`src/rtl/pkt_verdict_gate_pkg.sv`:
```
// Shared types for the packet verdict gate: FSM state encoding and the
// flattened AXI-Stream beat carried through the output register.
package pkt_filter_pkg;

    localparam int DATA_W_DEF = 512;
    localparam int USER_W_DEF = 16;
    localparam int KEEP_W_DEF = DATA_W_DEF / 8;

    // IDLE means the next accepted beat is the first beat (SOP) of a packet.
    typedef enum logic [1:0] {
        IDLE = 2'd0,
        PASS = 2'd1,
        DROP = 2'd2
    } gate_state_t;

    typedef struct packed {
        logic [DATA_W_DEF-1:0] data;
        logic [KEEP_W_DEF-1:0] keep;
        logic                  last;
        logic [USER_W_DEF-1:0] user_size;
        logic [USER_W_DEF-1:0] user_src;
        logic [USER_W_DEF-1:0] user_dst;
    } axis_beat_t;

endpackage

```
`src/rtl/pkt_verdict_gate_if.sv`:
```
// AXI-Stream bundle with size/src/dst sideband, used for both the RX input
// and the C2H output of the verdict gate.
interface pkt_verdict_gate_if
    import pkt_filter_pkg::*;
#(
    parameter int DATA_W = DATA_W_DEF,
    parameter int USER_W = USER_W_DEF
);
    logic                tvalid;
    logic                tready;
    logic [DATA_W-1:0]   tdata;
    logic [DATA_W/8-1:0] tkeep;
    logic                tlast;
    logic [USER_W-1:0]   tuser_size;
    logic [USER_W-1:0]   tuser_src;
    logic [USER_W-1:0]   tuser_dst;

    modport master (
        output tvalid, tdata, tkeep, tlast, tuser_size, tuser_src, tuser_dst,
        input  tready
    );

    modport slave (
        input  tvalid, tdata, tkeep, tlast, tuser_size, tuser_src, tuser_dst,
        output tready
    );
endinterface

```
`src/rtl/pkt_verdict_gate_axis_reg_slice.sv`:
```
// One-stage forward register for an AXI-Stream beat. The owner decides when
// a beat is loaded; the slice only holds it until downstream takes it.
module axis_reg_slice
    import pkt_filter_pkg::*;
(
    input  logic       clk,
    input  logic       rstn,
    input  logic       i_load,
    input  axis_beat_t i_beat,
    input  logic       i_ready,
    output logic       o_valid,
    output axis_beat_t o_beat
);
    logic       r_valid;
    axis_beat_t r_beat;

    // Load a new beat, otherwise retire the held one once downstream accepts it.
    // NOTE: sequential state uses non-blocking assignments so every register
    // samples pre-edge values regardless of process ordering.
    always_ff @(posedge clk or negedge rstn) begin
        if (!rstn) begin
            r_valid <= 1'b0;
            // NOTE: the payload is reset as well because the C2H side must read
            // all-zero data/sideband while in reset, not just tvalid=0.
            r_beat  <= '0;
        end else if (i_load) begin
            r_valid <= 1'b1;
            r_beat  <= i_beat;
        end else if (i_ready) begin
            r_valid <= 1'b0;
        end
    end

    assign o_valid = r_valid;
    assign o_beat  = r_beat;
endmodule

```
`src/rtl/pkt_verdict_gate.sv`:
```
// Packet-granular pass/drop gate: the verdict seen on SOP is held to TLAST,
// so each packet is forwarded or sunk whole. Registered output, 1 beat/cycle.
module pkt_verdict_gate
    import pkt_filter_pkg::*;
#(
    parameter int DATA_W = DATA_W_DEF,
    parameter int USER_W = USER_W_DEF,
    parameter int CNT_W  = 32
) (
    input  logic                clk,
    input  logic                rstn,
    input  logic                verdict_pass,
    input  logic                stats_clr,
    pkt_verdict_gate_if.slave   s_axis,
    pkt_verdict_gate_if.master  m_axis,
    output logic [CNT_W-1:0]    pkt_pass_cnt,
    output logic [CNT_W-1:0]    pkt_drop_cnt,
    output logic                in_pkt
);
    gate_state_t      r_state;
    gate_state_t      w_next_state;
    logic             w_sink;
    logic             w_out_free;
    logic             w_accept;
    logic             w_fwd;
    logic             w_out_valid;
    axis_beat_t       w_in_beat;
    axis_beat_t       w_out_beat;
    logic [CNT_W-1:0] r_pass_cnt;
    logic [CNT_W-1:0] r_drop_cnt;

    // Decide whether the current beat is being sunk: held DROP, or an SOP with a fail verdict.
    always_comb begin
        // NOTE: every combinational output gets a default first so no path
        // through the case can leave it unassigned and infer a latch.
        w_sink = 1'b0;
        case (r_state)
            IDLE:    w_sink = !verdict_pass;
            DROP:    w_sink = 1'b1;
            default: w_sink = 1'b0;
        endcase
    end

    // Sinking never waits on C2H, so a drop cannot stall or bubble the output.
    assign w_out_free    = !w_out_valid || m_axis.tready;
    assign s_axis.tready = rstn && (w_sink || w_out_free);
    assign w_accept      = s_axis.tvalid && s_axis.tready;
    assign w_fwd         = w_accept && !w_sink;

    // Next-state: SOP picks PASS/DROP unless it is also TLAST; any TLAST returns to IDLE.
    always_comb begin
        w_next_state = r_state;
        if (w_accept) begin
            case (r_state)
                IDLE: begin
                    if (!s_axis.tlast) w_next_state = verdict_pass ? PASS : DROP;
                end
                PASS, DROP: begin
                    if (s_axis.tlast) w_next_state = IDLE;
                end
                default: w_next_state = IDLE;
            endcase
        end
    end

    // State register; reset abandons any partial packet.
    always_ff @(posedge clk or negedge rstn) begin
        if (!rstn) r_state <= IDLE;
        else       r_state <= w_next_state;
    end

    // Pack the incoming beat for the output register.
    always_comb begin
        w_in_beat           = '0;
        w_in_beat.data      = s_axis.tdata[DATA_W-1:0];
        w_in_beat.keep      = s_axis.tkeep[DATA_W/8-1:0];
        w_in_beat.last      = s_axis.tlast;
        w_in_beat.user_size = s_axis.tuser_size[USER_W-1:0];
        w_in_beat.user_src  = s_axis.tuser_src[USER_W-1:0];
        w_in_beat.user_dst  = s_axis.tuser_dst[USER_W-1:0];
    end

    axis_reg_slice u_out_slice (
        .clk     (clk),
        .rstn    (rstn),
        .i_load  (w_fwd),
        .i_beat  (w_in_beat),
        .i_ready (m_axis.tready),
        .o_valid (w_out_valid),
        .o_beat  (w_out_beat)
    );

    assign m_axis.tvalid     = w_out_valid;
    assign m_axis.tdata      = w_out_beat.data;
    assign m_axis.tkeep      = w_out_beat.keep;
    assign m_axis.tlast      = w_out_beat.last;
    assign m_axis.tuser_size = w_out_beat.user_size;
    assign m_axis.tuser_src  = w_out_beat.user_src;
    assign m_axis.tuser_dst  = w_out_beat.user_dst;

    // Count packets at TLAST acceptance; a clear overrides a coincident increment.
    always_ff @(posedge clk or negedge rstn) begin
        if (!rstn) begin
            r_pass_cnt <= '0;
            r_drop_cnt <= '0;
        end else if (stats_clr) begin
            r_pass_cnt <= '0;
            r_drop_cnt <= '0;
        end else if (w_accept && s_axis.tlast) begin
            if (w_sink) r_drop_cnt <= r_drop_cnt + CNT_W'(1);
            else        r_pass_cnt <= r_pass_cnt + CNT_W'(1);
        end
    end

    assign pkt_pass_cnt = r_pass_cnt;
    assign pkt_drop_cnt = r_drop_cnt;
    assign in_pkt       = (r_state != IDLE);
endmodule

```
`src/flat_wrapper.sv`:
```
// flat-port wrapper written by rule: the top's interface ports become plain ports
module pkt_verdict_gate_flat import pkt_filter_pkg::*;
#(
    parameter int DATA_W = DATA_W_DEF,
    parameter int USER_W = USER_W_DEF,
    parameter int CNT_W  = 32
)
  (clk, rstn, verdict_pass, stats_clr, pkt_pass_cnt, pkt_drop_cnt, in_pkt, s_axis_tvalid, s_axis_tdata, s_axis_tkeep, s_axis_tlast, s_axis_tuser_size, s_axis_tuser_src, s_axis_tuser_dst, s_axis_tready, m_axis_tvalid, m_axis_tdata, m_axis_tkeep, m_axis_tlast, m_axis_tuser_size, m_axis_tuser_src, m_axis_tuser_dst, m_axis_tready);
  pkt_verdict_gate_if #(.DATA_W(DATA_W), .USER_W(USER_W)) s_axis_i ();
  pkt_verdict_gate_if #(.DATA_W(DATA_W), .USER_W(USER_W)) m_axis_i ();
  input  logic clk;
  input  logic rstn;
  input  logic verdict_pass;
  input  logic stats_clr;
  output logic [CNT_W-1:0] pkt_pass_cnt;
  output logic [CNT_W-1:0] pkt_drop_cnt;
  output logic in_pkt;
  input wire logic [$bits(s_axis_i.tvalid)-1:0] s_axis_tvalid;
  input wire logic [$bits(s_axis_i.tdata)-1:0] s_axis_tdata;
  input wire logic [$bits(s_axis_i.tkeep)-1:0] s_axis_tkeep;
  input wire logic [$bits(s_axis_i.tlast)-1:0] s_axis_tlast;
  input wire logic [$bits(s_axis_i.tuser_size)-1:0] s_axis_tuser_size;
  input wire logic [$bits(s_axis_i.tuser_src)-1:0] s_axis_tuser_src;
  input wire logic [$bits(s_axis_i.tuser_dst)-1:0] s_axis_tuser_dst;
  output wire logic [$bits(s_axis_i.tready)-1:0] s_axis_tready;
  output wire logic [$bits(m_axis_i.tvalid)-1:0] m_axis_tvalid;
  output wire logic [$bits(m_axis_i.tdata)-1:0] m_axis_tdata;
  output wire logic [$bits(m_axis_i.tkeep)-1:0] m_axis_tkeep;
  output wire logic [$bits(m_axis_i.tlast)-1:0] m_axis_tlast;
  output wire logic [$bits(m_axis_i.tuser_size)-1:0] m_axis_tuser_size;
  output wire logic [$bits(m_axis_i.tuser_src)-1:0] m_axis_tuser_src;
  output wire logic [$bits(m_axis_i.tuser_dst)-1:0] m_axis_tuser_dst;
  input wire logic [$bits(m_axis_i.tready)-1:0] m_axis_tready;
  assign s_axis_i.tvalid = s_axis_tvalid;
  assign s_axis_i.tdata = s_axis_tdata;
  assign s_axis_i.tkeep = s_axis_tkeep;
  assign s_axis_i.tlast = s_axis_tlast;
  assign s_axis_i.tuser_size = s_axis_tuser_size;
  assign s_axis_i.tuser_src = s_axis_tuser_src;
  assign s_axis_i.tuser_dst = s_axis_tuser_dst;
  assign s_axis_tready = s_axis_i.tready;
  assign m_axis_tvalid = m_axis_i.tvalid;
  assign m_axis_tdata = m_axis_i.tdata;
  assign m_axis_tkeep = m_axis_i.tkeep;
  assign m_axis_tlast = m_axis_i.tlast;
  assign m_axis_tuser_size = m_axis_i.tuser_size;
  assign m_axis_tuser_src = m_axis_i.tuser_src;
  assign m_axis_tuser_dst = m_axis_i.tuser_dst;
  assign m_axis_i.tready = m_axis_tready;
  pkt_verdict_gate #(.DATA_W(DATA_W), .USER_W(USER_W), .CNT_W(CNT_W)) u_core (.clk(clk), .rstn(rstn), .verdict_pass(verdict_pass), .stats_clr(stats_clr), .s_axis(s_axis_i), .m_axis(m_axis_i), .pkt_pass_cnt(pkt_pass_cnt), .pkt_drop_cnt(pkt_drop_cnt), .in_pkt(in_pkt));
endmodule
```
`config.mk`:
```
export PLATFORM = asap7
export DESIGN_NAME = pkt_verdict_gate_flat
export DESIGN_NICKNAME = d
export VERILOG_FILES = /design/src/rtl/pkt_verdict_gate_pkg.sv /design/src/rtl/pkt_verdict_gate_if.sv /design/src/rtl/pkt_verdict_gate_axis_reg_slice.sv /design/src/rtl/pkt_verdict_gate.sv /design/src/flat_wrapper.sv
export SDC_FILE = /design/constraint.sdc
export NUM_CORES = 1
export LEC_CHECK = 0
export BUFFER_PORTS_ARGS = -buffer_cell BUFx2_ASAP7_75t_R
export CAP_MARGIN = 20
export CORE_ASPECT_RATIO = 0.7
export CORE_MARGIN = 1.5
export CORE_UTILIZATION = 25
export CORNER = TC
export CTS_CLUSTER_DIAMETER = 50
export DETAILED_ROUTE_END_ITERATION = 7
export REMOVE_ABC_BUFFERS = 1
export SLEW_MARGIN = 20
export SYNTH_ARGS = -nofsm -noshare
export SYNTH_HDL_FRONTEND = slang
export SYNTH_SLANG_ARGS = --single-unit
export TNS_END_PERCENT = 1
```
`constraint.sdc`:
```
# times in ps, capacitances in fF
create_clock -name clk -period 454 [get_ports clk]
set_input_delay 90.8 -clock clk [delete_from_list [all_inputs] [get_ports clk]]
set_output_delay 90.8 -clock clk [all_outputs]
set_load 2 [all_outputs]
```
==> results of run 1 <==
==> metal layers <==
layer	up-vias	GRT usage (%)	wire [µm]
M1	12370	-	-
M2	19430	20.02	5592
M3	3301	16.38	6799
M4	1055	7.910	3305
M5	10	6.062	2029
M6	0	0	8
M7	-	0	0
==> cells in the final DEF (no fill, tap or decap), types with 5 or more instances in the layout <==
cell type	n
BUFx2	1333
INVx1	694
DFFASRHQNx1	692
TIEHIx1	692
AND2x2	659
AO21x1	631
OR3x1	47
BUFx24	36
XNOR2x2	28
OR4x1	26
BUFx3	25
OAI21x1	24
OR5x1	20
AND3x1	20
BUFx6f	19
OR2x2	12
NAND2x1	10
AOI21x1	9
BUFx10	8
BUFx16f	5
BUFx8	5
==> area by class of cell <==
class | instances | area, µm²
inverter | 694 | 30.36
clock buffer | 59 | 19.00
sequential | 692 | 262.3
tie | 692 | 30.27
timing repair buffer | 1372 | 103.0
tap | 389 | 11.34
clock inverter | 7 | 0.6269
fill | 8297 | 1152
multi-input combinational | 1503 | 136.1
==> metrics by stage <==
step	cell area [µm²]	worst slack [ps]	hold WS [ps]	std cells
finish	593.0	65.02	26.26	5408
global route	593.0	62.63	21.33	5408
CTS	592.6	72.96	5.281	5407
detailed placement	572.9	32.66	69.55	5340
global placement	572.9	35.69	69.51	5340
floorplan	459.1	-1515	69.64	3581
==> worst min path at each step <==
stage / from / slack [ps] / endpoint
6_report: rstn / 26 / u_core.r_state[1]$_DFFE_PN0P_
5_1_grt: s_axis_tdata[73] / 21 / u_core.u_out_slice.o_beat[186]$_DFFE_PN0P_
4_1_cts: s_axis_tdata[106] / 5 / u_core.u_out_slice.o_beat[219]$_DFFE_PN0P_
3_5_place_dp: u_core.u_out_slice.o_beat[17]$_DFFE_PN0P_ / 70 / u_core.u_out_slice.o_beat[17]$_DFFE_PN0P_
3_3_place_gp: u_core.u_out_slice.o_beat[69]$_DFFE_PN0P_ / 70 / u_core.u_out_slice.o_beat[69]$_DFFE_PN0P_
2_1_floorplan: rstn / 70 / u_core.pkt_drop_cnt[0]$_DFFE_PN0P_
==> worst max-delay path, stage by stage <==
cell and delay (ps):
BUFx2 19, BUFx8 37, OA211x2 56, OA21x2 40, BUFx6f 37, AND5x1 62, XNOR2x2 29, AND2x2 19
==> state kept, by name, summed over array words and instances (netlist names) <==
signal and flops:
u_core.u_out_slice.o_valid 1, u_core.pkt_pass_cnt 32, u_core.r_state 2, u_core.pkt_drop_cnt 32
u_core.u_out_slice.o_beat 625
==> timing repair <==
item | 4_1_cts | 5_1_grt
setup buffers | 0 | 0
hold buffers | 1 | 0
endpoints found under the hold margin | 32 | 0
==> kinds of logic after synthesis <==
family,synth area share (%)
buf+inv,9.500
simple gates,16.20
flops,59.58
compound gates,13.54
xor+xnor,1.179
other cells,0.009934
==> power groups by stage <==
stage / registers [mW] / clock network, mW / logic (mW)
final: 2.50 / 1.59 / 2.43
after global routing: 2.52 / 1.66 / 2.56
after CTS: 2.50 / 1.61 / 2.46
after detailed placement: 2.54 / 0 / 2.45
after global placement: 2.53 / 0 / 2.44
after floorplan: 2.51 / 0 / 1.50
==> summary.txt, run 1 <==
R2R Path End -> u_core.pkt_pass_cnt[11]$_DFFE_PN0P_
R2r startpoint -> u_core.r_state[1]$_DFFE_PN0P_
Period utilisation layout -> 85.68%
Post-CTS resize count -> 0
Setup Viol. Count Final -> 0
RSZ-0062 raised after global routing -> false
Final Util -> 33.98%
Yosys cell types -> 24
Sequential Power Share -> 38.3%
Max clock buf depth -> 3
Status -> finished, final reports clean
VDD IR-drop max -> 4041 µV
Maximum number of pins on one net before global-route repair -> 94
HP Class -> in2async
Chip height -> 38.11 µm
Post-synth ARST share -> 100.0%
Post-DRT Antenna Nets -> 0
Nets -> 5624
Mapped Area -> 440.3 µm²
Area share of the largest cell type after synthesis -> 59.58%
Post-Route Skew -> 9.402 ps
Sequential share of the synthesized area -> 59.58%
Setup Total Neg Slack -> 0 ps
Seq cells post-synth -> 692
IO Count -> 1323
Total clock buffers created by CTS -> 38
Area leader, netlist -> DFFASRHQNx1
Die W -> 53.16 µm
Clk root buf -> BUFx16f
Dpl hpwl -> 14460 µm
Most frequent cells after synthesis -> INVx1, DFFASRHQNx1, AND2x2
Synth warn -> 1
1st-pass router iterations -> 4
GRT Total Usage -> 10.01%
Count of final max-slew check failures -> 0
Combinational Power Share -> 37.3%
Startpoint types -> input pin
Internal -> 4.316 mW
F_max -> 2571 MHz
Worst setup path end -> u_core.pkt_pass_cnt[11]$_DFFE_PN0P_
Flop2flop setup slack -> 67 ps
H-Tree Depth -> 2
Die area -> 2026 µm²
Total power -> 6.521 mW
Switching Power -> 2.204 mW
Clock-pin transition on the worst setup and hold timing paths -> 16 ps
Power per cell area -> 11000 nW/µm²
Min Clock Period, post-route -> 389.0 ps
Vias in the first global route -> 31540
Worst R2R Path Depth -> 6
Row cnt -> 129
Mapped Cells -> 3046
Post-detailed-route wirelength per cell -> 3.279 µm
Clock latency on the worst-skew pair -> 91 ps
DRC Markers -> 0
Wirelength, routed -> 17740 µm
Max cap viols -> 0
Critical Path RT -> 522 ps
Share of layout cells above drive strength 1 -> 42.72%
Max Fanout on Critical Path -> 72
Via count -> 36160
Sw Share -> 33.80%
Global-route wire length before repair -> 23650 µm
Worst-Margin Slew -> 266.9 ps
Final Hold Fails -> 0
Sink Count -> 692
Initial Util -> 25.23%
Port Buf Inserts -> 1322
Synth top area cells -> DFFASRHQNx1, AND2x2, AO21x1
Count leader, synth -> INVx1
Clock share of power -> 24.4%
Worst Path Arrival -> 457 ps
Leak pwr -> 434.5 nW
Synth Flop Type -> DFFASRHQNx1
Total grt overflow -> 0
Core Area -> 1745 µm²
CP endpoint kind -> register
N_diodes -> 0
Area growth, synth to finish -> 34.68%
CP startpoint -> rstn
WS Path Type -> in2reg
TritonCTS clock tree -> built
Vias per Instance -> 6.687
GPL Wtd Cong -> 0.6660
Initial DRC Count -> 989
Relative slew slack -> 16.60%
Mean Syn Cell Area -> 0.1446 µm²
Power figures use the tool's default switching activity.
==> run 2, diff against run 1 <==
--- a/config.mk
+++ b/config.mk
@@ -13,6 +13,7 @@
 export CORNER = TC
 export CTS_CLUSTER_DIAMETER = 50
 export DETAILED_ROUTE_END_ITERATION = 7
+export PLACE_DENSITY = 0.46
 export REMOVE_ABC_BUFFERS = 1
 export SLEW_MARGIN = 20
 export SYNTH_ARGS = -nofsm -noshare
==> run 2 against run 1 <==
Sequential cell count is the same. Clock skew down 1.2 ps. Worst hold slack worse by 3.3 ps. Register-to-register slack got worse by 11 ps. Sequential power barely moved. Core utilization up 0.17 points. Die area unchanged. Fmax fell by 2.3%. Clock-buffer cell count increased by 1. Worst setup slack got worse by 9.3 ps. Clock power increased by 5%. Critical path type is now reg2reg. Largest power group unchanged.
==> summary.txt, run 2 (synthesis results as in run 1) <==
Maximum number of pins on one net before global-route repair -> 113 (+20%)
Global-route wire length before repair -> 24130 µm (+2.1%)
Chip height -> 38.11 µm (unchanged)
Total grt overflow -> 0 (unchanged)
Leak pwr -> 438.9 nW (+1.0%)
Final Hold Fails -> 0 (unchanged)
Status -> finished, final reports clean
Nets -> 5636 (+0.21%)
Max cap viols -> 0 (unchanged)
WS Path Type -> reg2reg
Cell Area, Placed -> 573.9 µm² (+0.17%)
IO Count -> 1323 (unchanged)
Post-detailed-route wirelength per cell -> 3.344 µm (+2.0%)
Post-DRT Antenna Nets -> 0 (unchanged)
Wire length on M4 -> 2744 µm (-17%)
HP Class -> in2async
Multi-input gate area -> 136.1 µm² (unchanged)
Clock-pin transition on the worst setup and hold timing paths -> 16 ps (about the same)
CP endpoint kind -> register
Post-CTS resize count -> 0 (unchanged)
GRT Total Usage -> 10.27% (+0.27 points)
Max Fanout on Critical Path -> 112 (+56%)
Post-route cell area -> 595.9 µm² (+0.49%)
Max reg flops -> 625 (unchanged)
Sink Count -> 692 (unchanged)
GPL Wtd Cong -> 0.6111 (-8.2%)
Via count -> 35890 (-0.77%)
Worst-Margin Slew -> 313.4 ps (+46.48 ps)
N_diodes -> 0 (unchanged)
TritonCTS clock tree -> built
Power per cell area -> 11080 nW/µm² (+0.75%)
Vias per Instance -> 6.618 (-1.0%)
Clock latency on the worst-skew pair -> 89 ps (-2 ps)
Most common cell after layout, fill and taps aside -> BUFx2
Total clock buffers created by CTS -> 40 (+5.3%)
Hold Buf Count CTS -> 1 (unchanged)
Initial Util -> 25.23% (unchanged)
Commonest non-fill, non-tap cells in the layout -> BUFx2, INVx1, DFFASRHQNx1, TIEHIx1, AND2x2
Area growth, synth to finish -> 35.34%
Die W -> 53.16 µm (unchanged)
Share of layout cells above drive strength 1 -> 42.88% (+0.16 points)
Count of final max-slew check failures -> 0 (unchanged)
Setup Viol. Count Final -> 0 (unchanged)
Setup Total Neg Slack -> 0 ps (unchanged)
Core Area -> 1745 µm² (unchanged)
VDD IR-drop max -> 3344 µV (-17%)
Startpoint types -> register
Wirelength, routed -> 18130 µm (+2.2%)
Post-Route Skew -> 8.193 ps (-1.209 ps)
Min Clock Period, post-route -> 398.3 ps (+9.327 ps)
Port Buf Inserts -> 1322 (unchanged)
Max clock buf depth -> 3 (unchanged)
Die area -> 2026 µm² (unchanged)
Clk root buf -> BUFx16f
Layout fillers -> 8961 (+8.0%)
Initial DRC Count -> 777 (-21%)
Critical Path RT -> 532 ps (+9 ps)
H-Tree Depth -> 2 (unchanged)
M2 wire length -> 6407 µm (+15%)
1st-pass router iterations -> 4 (unchanged)
Dpl hpwl -> 14630 µm (+1.1%)
F_max -> 2511 MHz (-2.3%)
M3 WL post-DR -> 6930 µm (+1.9%)
Post-CTS setup buffers -> 0 (unchanged)
Worst Path Arrival -> 476 ps (+19 ps)
Row cnt -> 129 (unchanged)
Sequential cell area -> 262.3 µm² (unchanged)
DRC Markers -> 0 (unchanged)
Period utilisation layout -> 87.73% (+2.1 points)
Relative slew slack -> 2.073% (-15 points)
RSZ-0062 raised after global routing -> false
Vias in the first global route -> 31180 (-1.1%)
-- run 2: cell count changes in the layout (fill, tap and decap cells not counted) --
cell	delta
INVx8	-1
BUFx10	+2
BUFx8	+2
BUFx6f	+5
INVx4	+1
BUFx2	-3
BUFx3	+3
BUFx24	+2
INVx3	+1
INVx6	+1
CKINVDCx6p67	+1
-- run 2: worst paths after layout --
path	from	slack, ps	cells past startpoint	to
hold / removal	rstn	23	2	u_core.u_out_slice.o_beat[577]$_DFFE_PN0P_
min in group clk	m_axis_tready	32	3	u_core.u_out_slice.o_valid$_DFFE_PN0P_
setup reg to reg	u_core.r_state[1]$_DFFE_PN0P_	56	5	u_core.u_out_slice.o_beat[155]$_DFFE_PN0P_
max in group asynchronous	rstn	161	5	u_core.u_out_slice.o_beat[569]$_DFFE_PN0P_
setup / recovery	u_core.r_state[1]$_DFFE_PN0P_	56	5	u_core.u_out_slice.o_beat[155]$_DFFE_PN0P_
hold reg to reg	u_core.u_out_slice.o_beat[64]$_DFFE_PN0P_	69	2	u_core.u_out_slice.o_beat[64]$_DFFE_PN0P_
-- run 2: critical path: stages, from the launching register on --
cell and delay [ps]:
DFFASRHQNx1 79, AND2x2 40, OA21x2 40, BUFx10 38, AND2x2 66, AO21x1 25
-- run 2: area by class of cell --
cell class / instances / area share [%]
repair buffers: 1382 / 17.52
clock inverters: 10 / 0.1859
flip-flops and latches: 692 / 44.02
well taps: 389 / 1.903
inverters: 694 / 5.094
tie cells: 692 / 5.079
clock buffers: 60 / 3.357
multi-input cells: 1503 / 22.84
-- run 2: layer usage --
metal  part of all wire [%]  up-vias  global-route usage (%)
M3                       38     2692                   16.82
M6                    0.083       10                 0.02410
M2                       35    19740                   21.58
M7                    0.039        -                       0
M1                        -    12390                       -
M5                       11       19                   6.099
M4                       15     1032                   7.121
-- run 2: report_power, final --
part	total, mW	internal, mW	switching, mW
clock network	1.67	0.987	0.679
registers	2.49	2.34	0.159
logic	2.44	1.06	1.39
total	6.60	4.38	2.22
-- run 2: per-stage QoR --
stage	instances	hold WS (ps)	util, %	setup WS [ps]	power (mW)
floorplan	3581	69.64	-	-1515	4.012
global placement	5349	69.51	32.88	55.25	5.006
detailed placement	5349	69.48	32.88	52.47	5.006
CTS	5420	4.278	34.09	82.64	6.672
global route	5422	11.92	34.14	64.01	6.845
finish	5422	22.97	34.14	55.69	6.601
==> run 3, diff against run 2 <==
--- a/config.mk
+++ b/config.mk
@@ -14,6 +14,7 @@
 export CTS_CLUSTER_DIAMETER = 50
 export DETAILED_ROUTE_END_ITERATION = 7
 export PLACE_DENSITY = 0.46
+export RECOVER_POWER = 50
 export REMOVE_ABC_BUFFERS = 1
 export SLEW_MARGIN = 20
 export SYNTH_ARGS = -nofsm -noshare
==> run 3 against run 2 <==
The flow now finishes with violations (capacitance limit, slew limit). Global-route usage unchanged. Worst setup slack worse by 36 ps. Critical path depth up 2. Cell area down 0.18%. Core utilization down 0.061 points. Power about the same. Sequential power about the same.
==> summary.txt, run 3 (synthesis results as in run 1) <==
Worst Path Arrival -> 511 ps (+35 ps)
Maximum number of pins on one net before global-route repair -> 113 (unchanged)
Max clock buf depth -> 3 (unchanged)
Leak pwr -> 436.9 nW (-0.46%)
R2r startpoint -> u_core.r_state[1]$_DFFE_PN0P_
Clk root buf -> BUFx16f
Via count -> 36050 (+0.46%)
Max Fanout on Critical Path -> 112 (unchanged)
CP startpoint -> rstn
Vias per Instance -> 6.649 (+0.46%)
Final Hold Fails -> 0 (unchanged)
Status -> finished with violations
Total grt overflow -> 0 (unchanged)
Core Area -> 1745 µm² (unchanged)
Chip height -> 38.11 µm (unchanged)
Share of layout cells above drive strength 1 -> 42.88% (unchanged)
Post-Route Skew -> 8.105 ps (-0.08740 ps)
R2R Path End -> u_core.u_out_slice.o_beat[377]$_DFFE_PN0P_
Max cap viols -> 1 (+1)
Die area -> 2026 µm² (unchanged)
IO Count -> 1323 (unchanged)
Placed instance count -> 5349 (unchanged)
Final Util -> 34.08% (-0.061 points)
Most common cell after layout, fill and taps aside -> BUFx2
N_diodes -> 0 (unchanged)
Post-route cell area -> 594.8 µm² (-0.18%)
Startpoint types -> input pin
DRC Markers -> 0 (unchanged)
Vias in the first global route -> 31180 (unchanged)
Failing checks -> capacitance limit, slew limit
Post-DRT Antenna Nets -> 0 (unchanged)
Period utilisation layout -> 95.72% (+8.0 points)
TritonCTS clock tree -> built
WS Path Type -> in2reg
GRT Total Usage -> 10.27% (unchanged)
Setup Viol. Count Final -> 0 (unchanged)
F_max -> 2301 MHz (-8.3%)
Initial Util -> 25.23% (unchanged)
Dpl hpwl -> 14630 µm (unchanged)
Relative slew slack -> -18.40% (-20 points)
Worst-Margin Slew -> 378.9 ps (+65.51 ps)
1st-pass router iterations -> 4 (unchanged)
Global-route wire length before repair -> 24130 µm (unchanged)
Post-CTS setup buffers -> 0 (unchanged)
Sink Count -> 692 (unchanged)
H-Tree Depth -> 2 (unchanged)
Area growth, synth to finish -> 35.10%
Clock-pin transition on the worst setup and hold timing paths -> 16 ps (about the same)
Total power -> 6.599 mW (about the same)
Non-Filler Instances -> 5422 (unchanged)
Die W -> 53.16 µm (unchanged)
Row cnt -> 129 (unchanged)
Cell Area, Placed -> 573.9 µm² (unchanged)
Commonest non-fill, non-tap cells in the layout -> BUFx2, INVx1, DFFASRHQNx1, TIEHIx1, AND2x2
CP endpoint kind -> register
HP Class -> in2reg
Max reg flops -> 625 (unchanged)
Min Clock Period, post-route -> 434.6 ps (+36.28 ps)
VDD IR-drop max -> 3326 µV (-0.53%)
Origin of the worst min-delay path -> m_axis_tready
Clock latency on the worst-skew pair -> 89 ps (about the same)
Flop2flop setup slack -> 54 ps (-2 ps)
Power per cell area -> 11090 nW/µm² (+0.14%)
Critical Path RT -> 530 ps (about the same)
Total clock buffers created by CTS -> 40 (unchanged)
Nets -> 5636 (unchanged)
Initial DRC Count -> 719 (-7.5%)
RSZ-0062 raised after global routing -> false
Wirelength, routed -> 18160 µm (+0.14%)
Worst R2R Path Depth -> 5 (unchanged)
Worst setup path end -> u_core.u_out_slice.o_beat[377]$_DFFE_PN0P_
Layout fillers -> 8971 (+0.11%)
Port Buf Inserts -> 1322 (unchanged)
Count of final max-slew check failures -> 271 (+271)
GPL Wtd Cong -> 0.6111 (unchanged)
Post-detailed-route wirelength per cell -> 3.349 µm (+0.14%)
## run 3: cell count changes in the layout (fill, tap and decap cells not counted)
cell,change
BUFx2,+11
BUFx6f,-4
BUFx3,-3
BUFx10,-2
BUFx24,-1
BUFx8,-1
## run 3: layout make-up
type                    instances  area (µm²)  share of cell area (%)
clock inverters                10       1.108                  0.1863
multi-input cells            1503       136.1                   22.88
well taps                     389       11.34                   1.907
inverters                     694       30.36                   5.103
clock buffers                  60       20.00                   3.363
flip-flops and latches        692       262.3                   44.10
repair buffers               1382       103.3                   17.37
tie cells                     692       30.27                   5.088
## run 3: how the worst min path moves through the flow
stage | depth (start not counted) | slack (ps) | endpoint
after global routing | 3 | 22 | u_core.u_out_slice.o_valid$_DFFE_PN0P_
after global placement | 2 | 70 | u_core.u_out_slice.o_beat[559]$_DFFE_PN0P_
after detailed placement | 2 | 69 | u_core.u_out_slice.o_beat[426]$_DFFE_PN0P_
after floorplan | 0 | 70 | u_core.pkt_drop_cnt[0]$_DFFE_PN0P_
after CTS | 2 | 4 | u_core.u_out_slice.o_beat[577]$_DFFE_PN0P_
final | 3 | 32 | u_core.u_out_slice.o_valid$_DFFE_PN0P_
## run 3: metrics by stage
stage	TNS [ps]	setup WS (ps)	hold WS (ps)
6_report	0	19.41	32.35
4_1_cts	0	82.64	4.278
5_1_grt	0	52.97	22.13
3_3_place_gp	0	55.25	69.51
2_1_floorplan	-874123	-1515	69.64
3_5_place_dp	0	52.47	69.48
## run 3: power breakdown
part	switching, mW	leakage, nW	internal (mW)	total (mW)
logic	1.39	289	1.05	2.44
clock network	0.678	32.9	0.987	1.66
registers	0.159	115	2.34	2.50
## run 3: worst max-delay path, cell delays in order
cell	delay, ps
BUFx2	16
BUFx2	52
OA211x2	73
OA21x2	33
BUFx10	38
AND2x2	67
AO21x1	26
## run 3: timing repair
action                                 CTS  global route
endpoints found under the hold margin   19             0
gates resized for setup                  0             0
hold buffers                             1             0
## run 3: layer usage
layer	track usage (%)	vias to the layer above	wire length [µm]
M3	16.82	2672	6935
M6	0.02410	8	15
M2	21.58	19930	6413
M1	-	12390	-
M5	6.099	17	2032
M4	7.121	1033	2753
M7	0	-	7
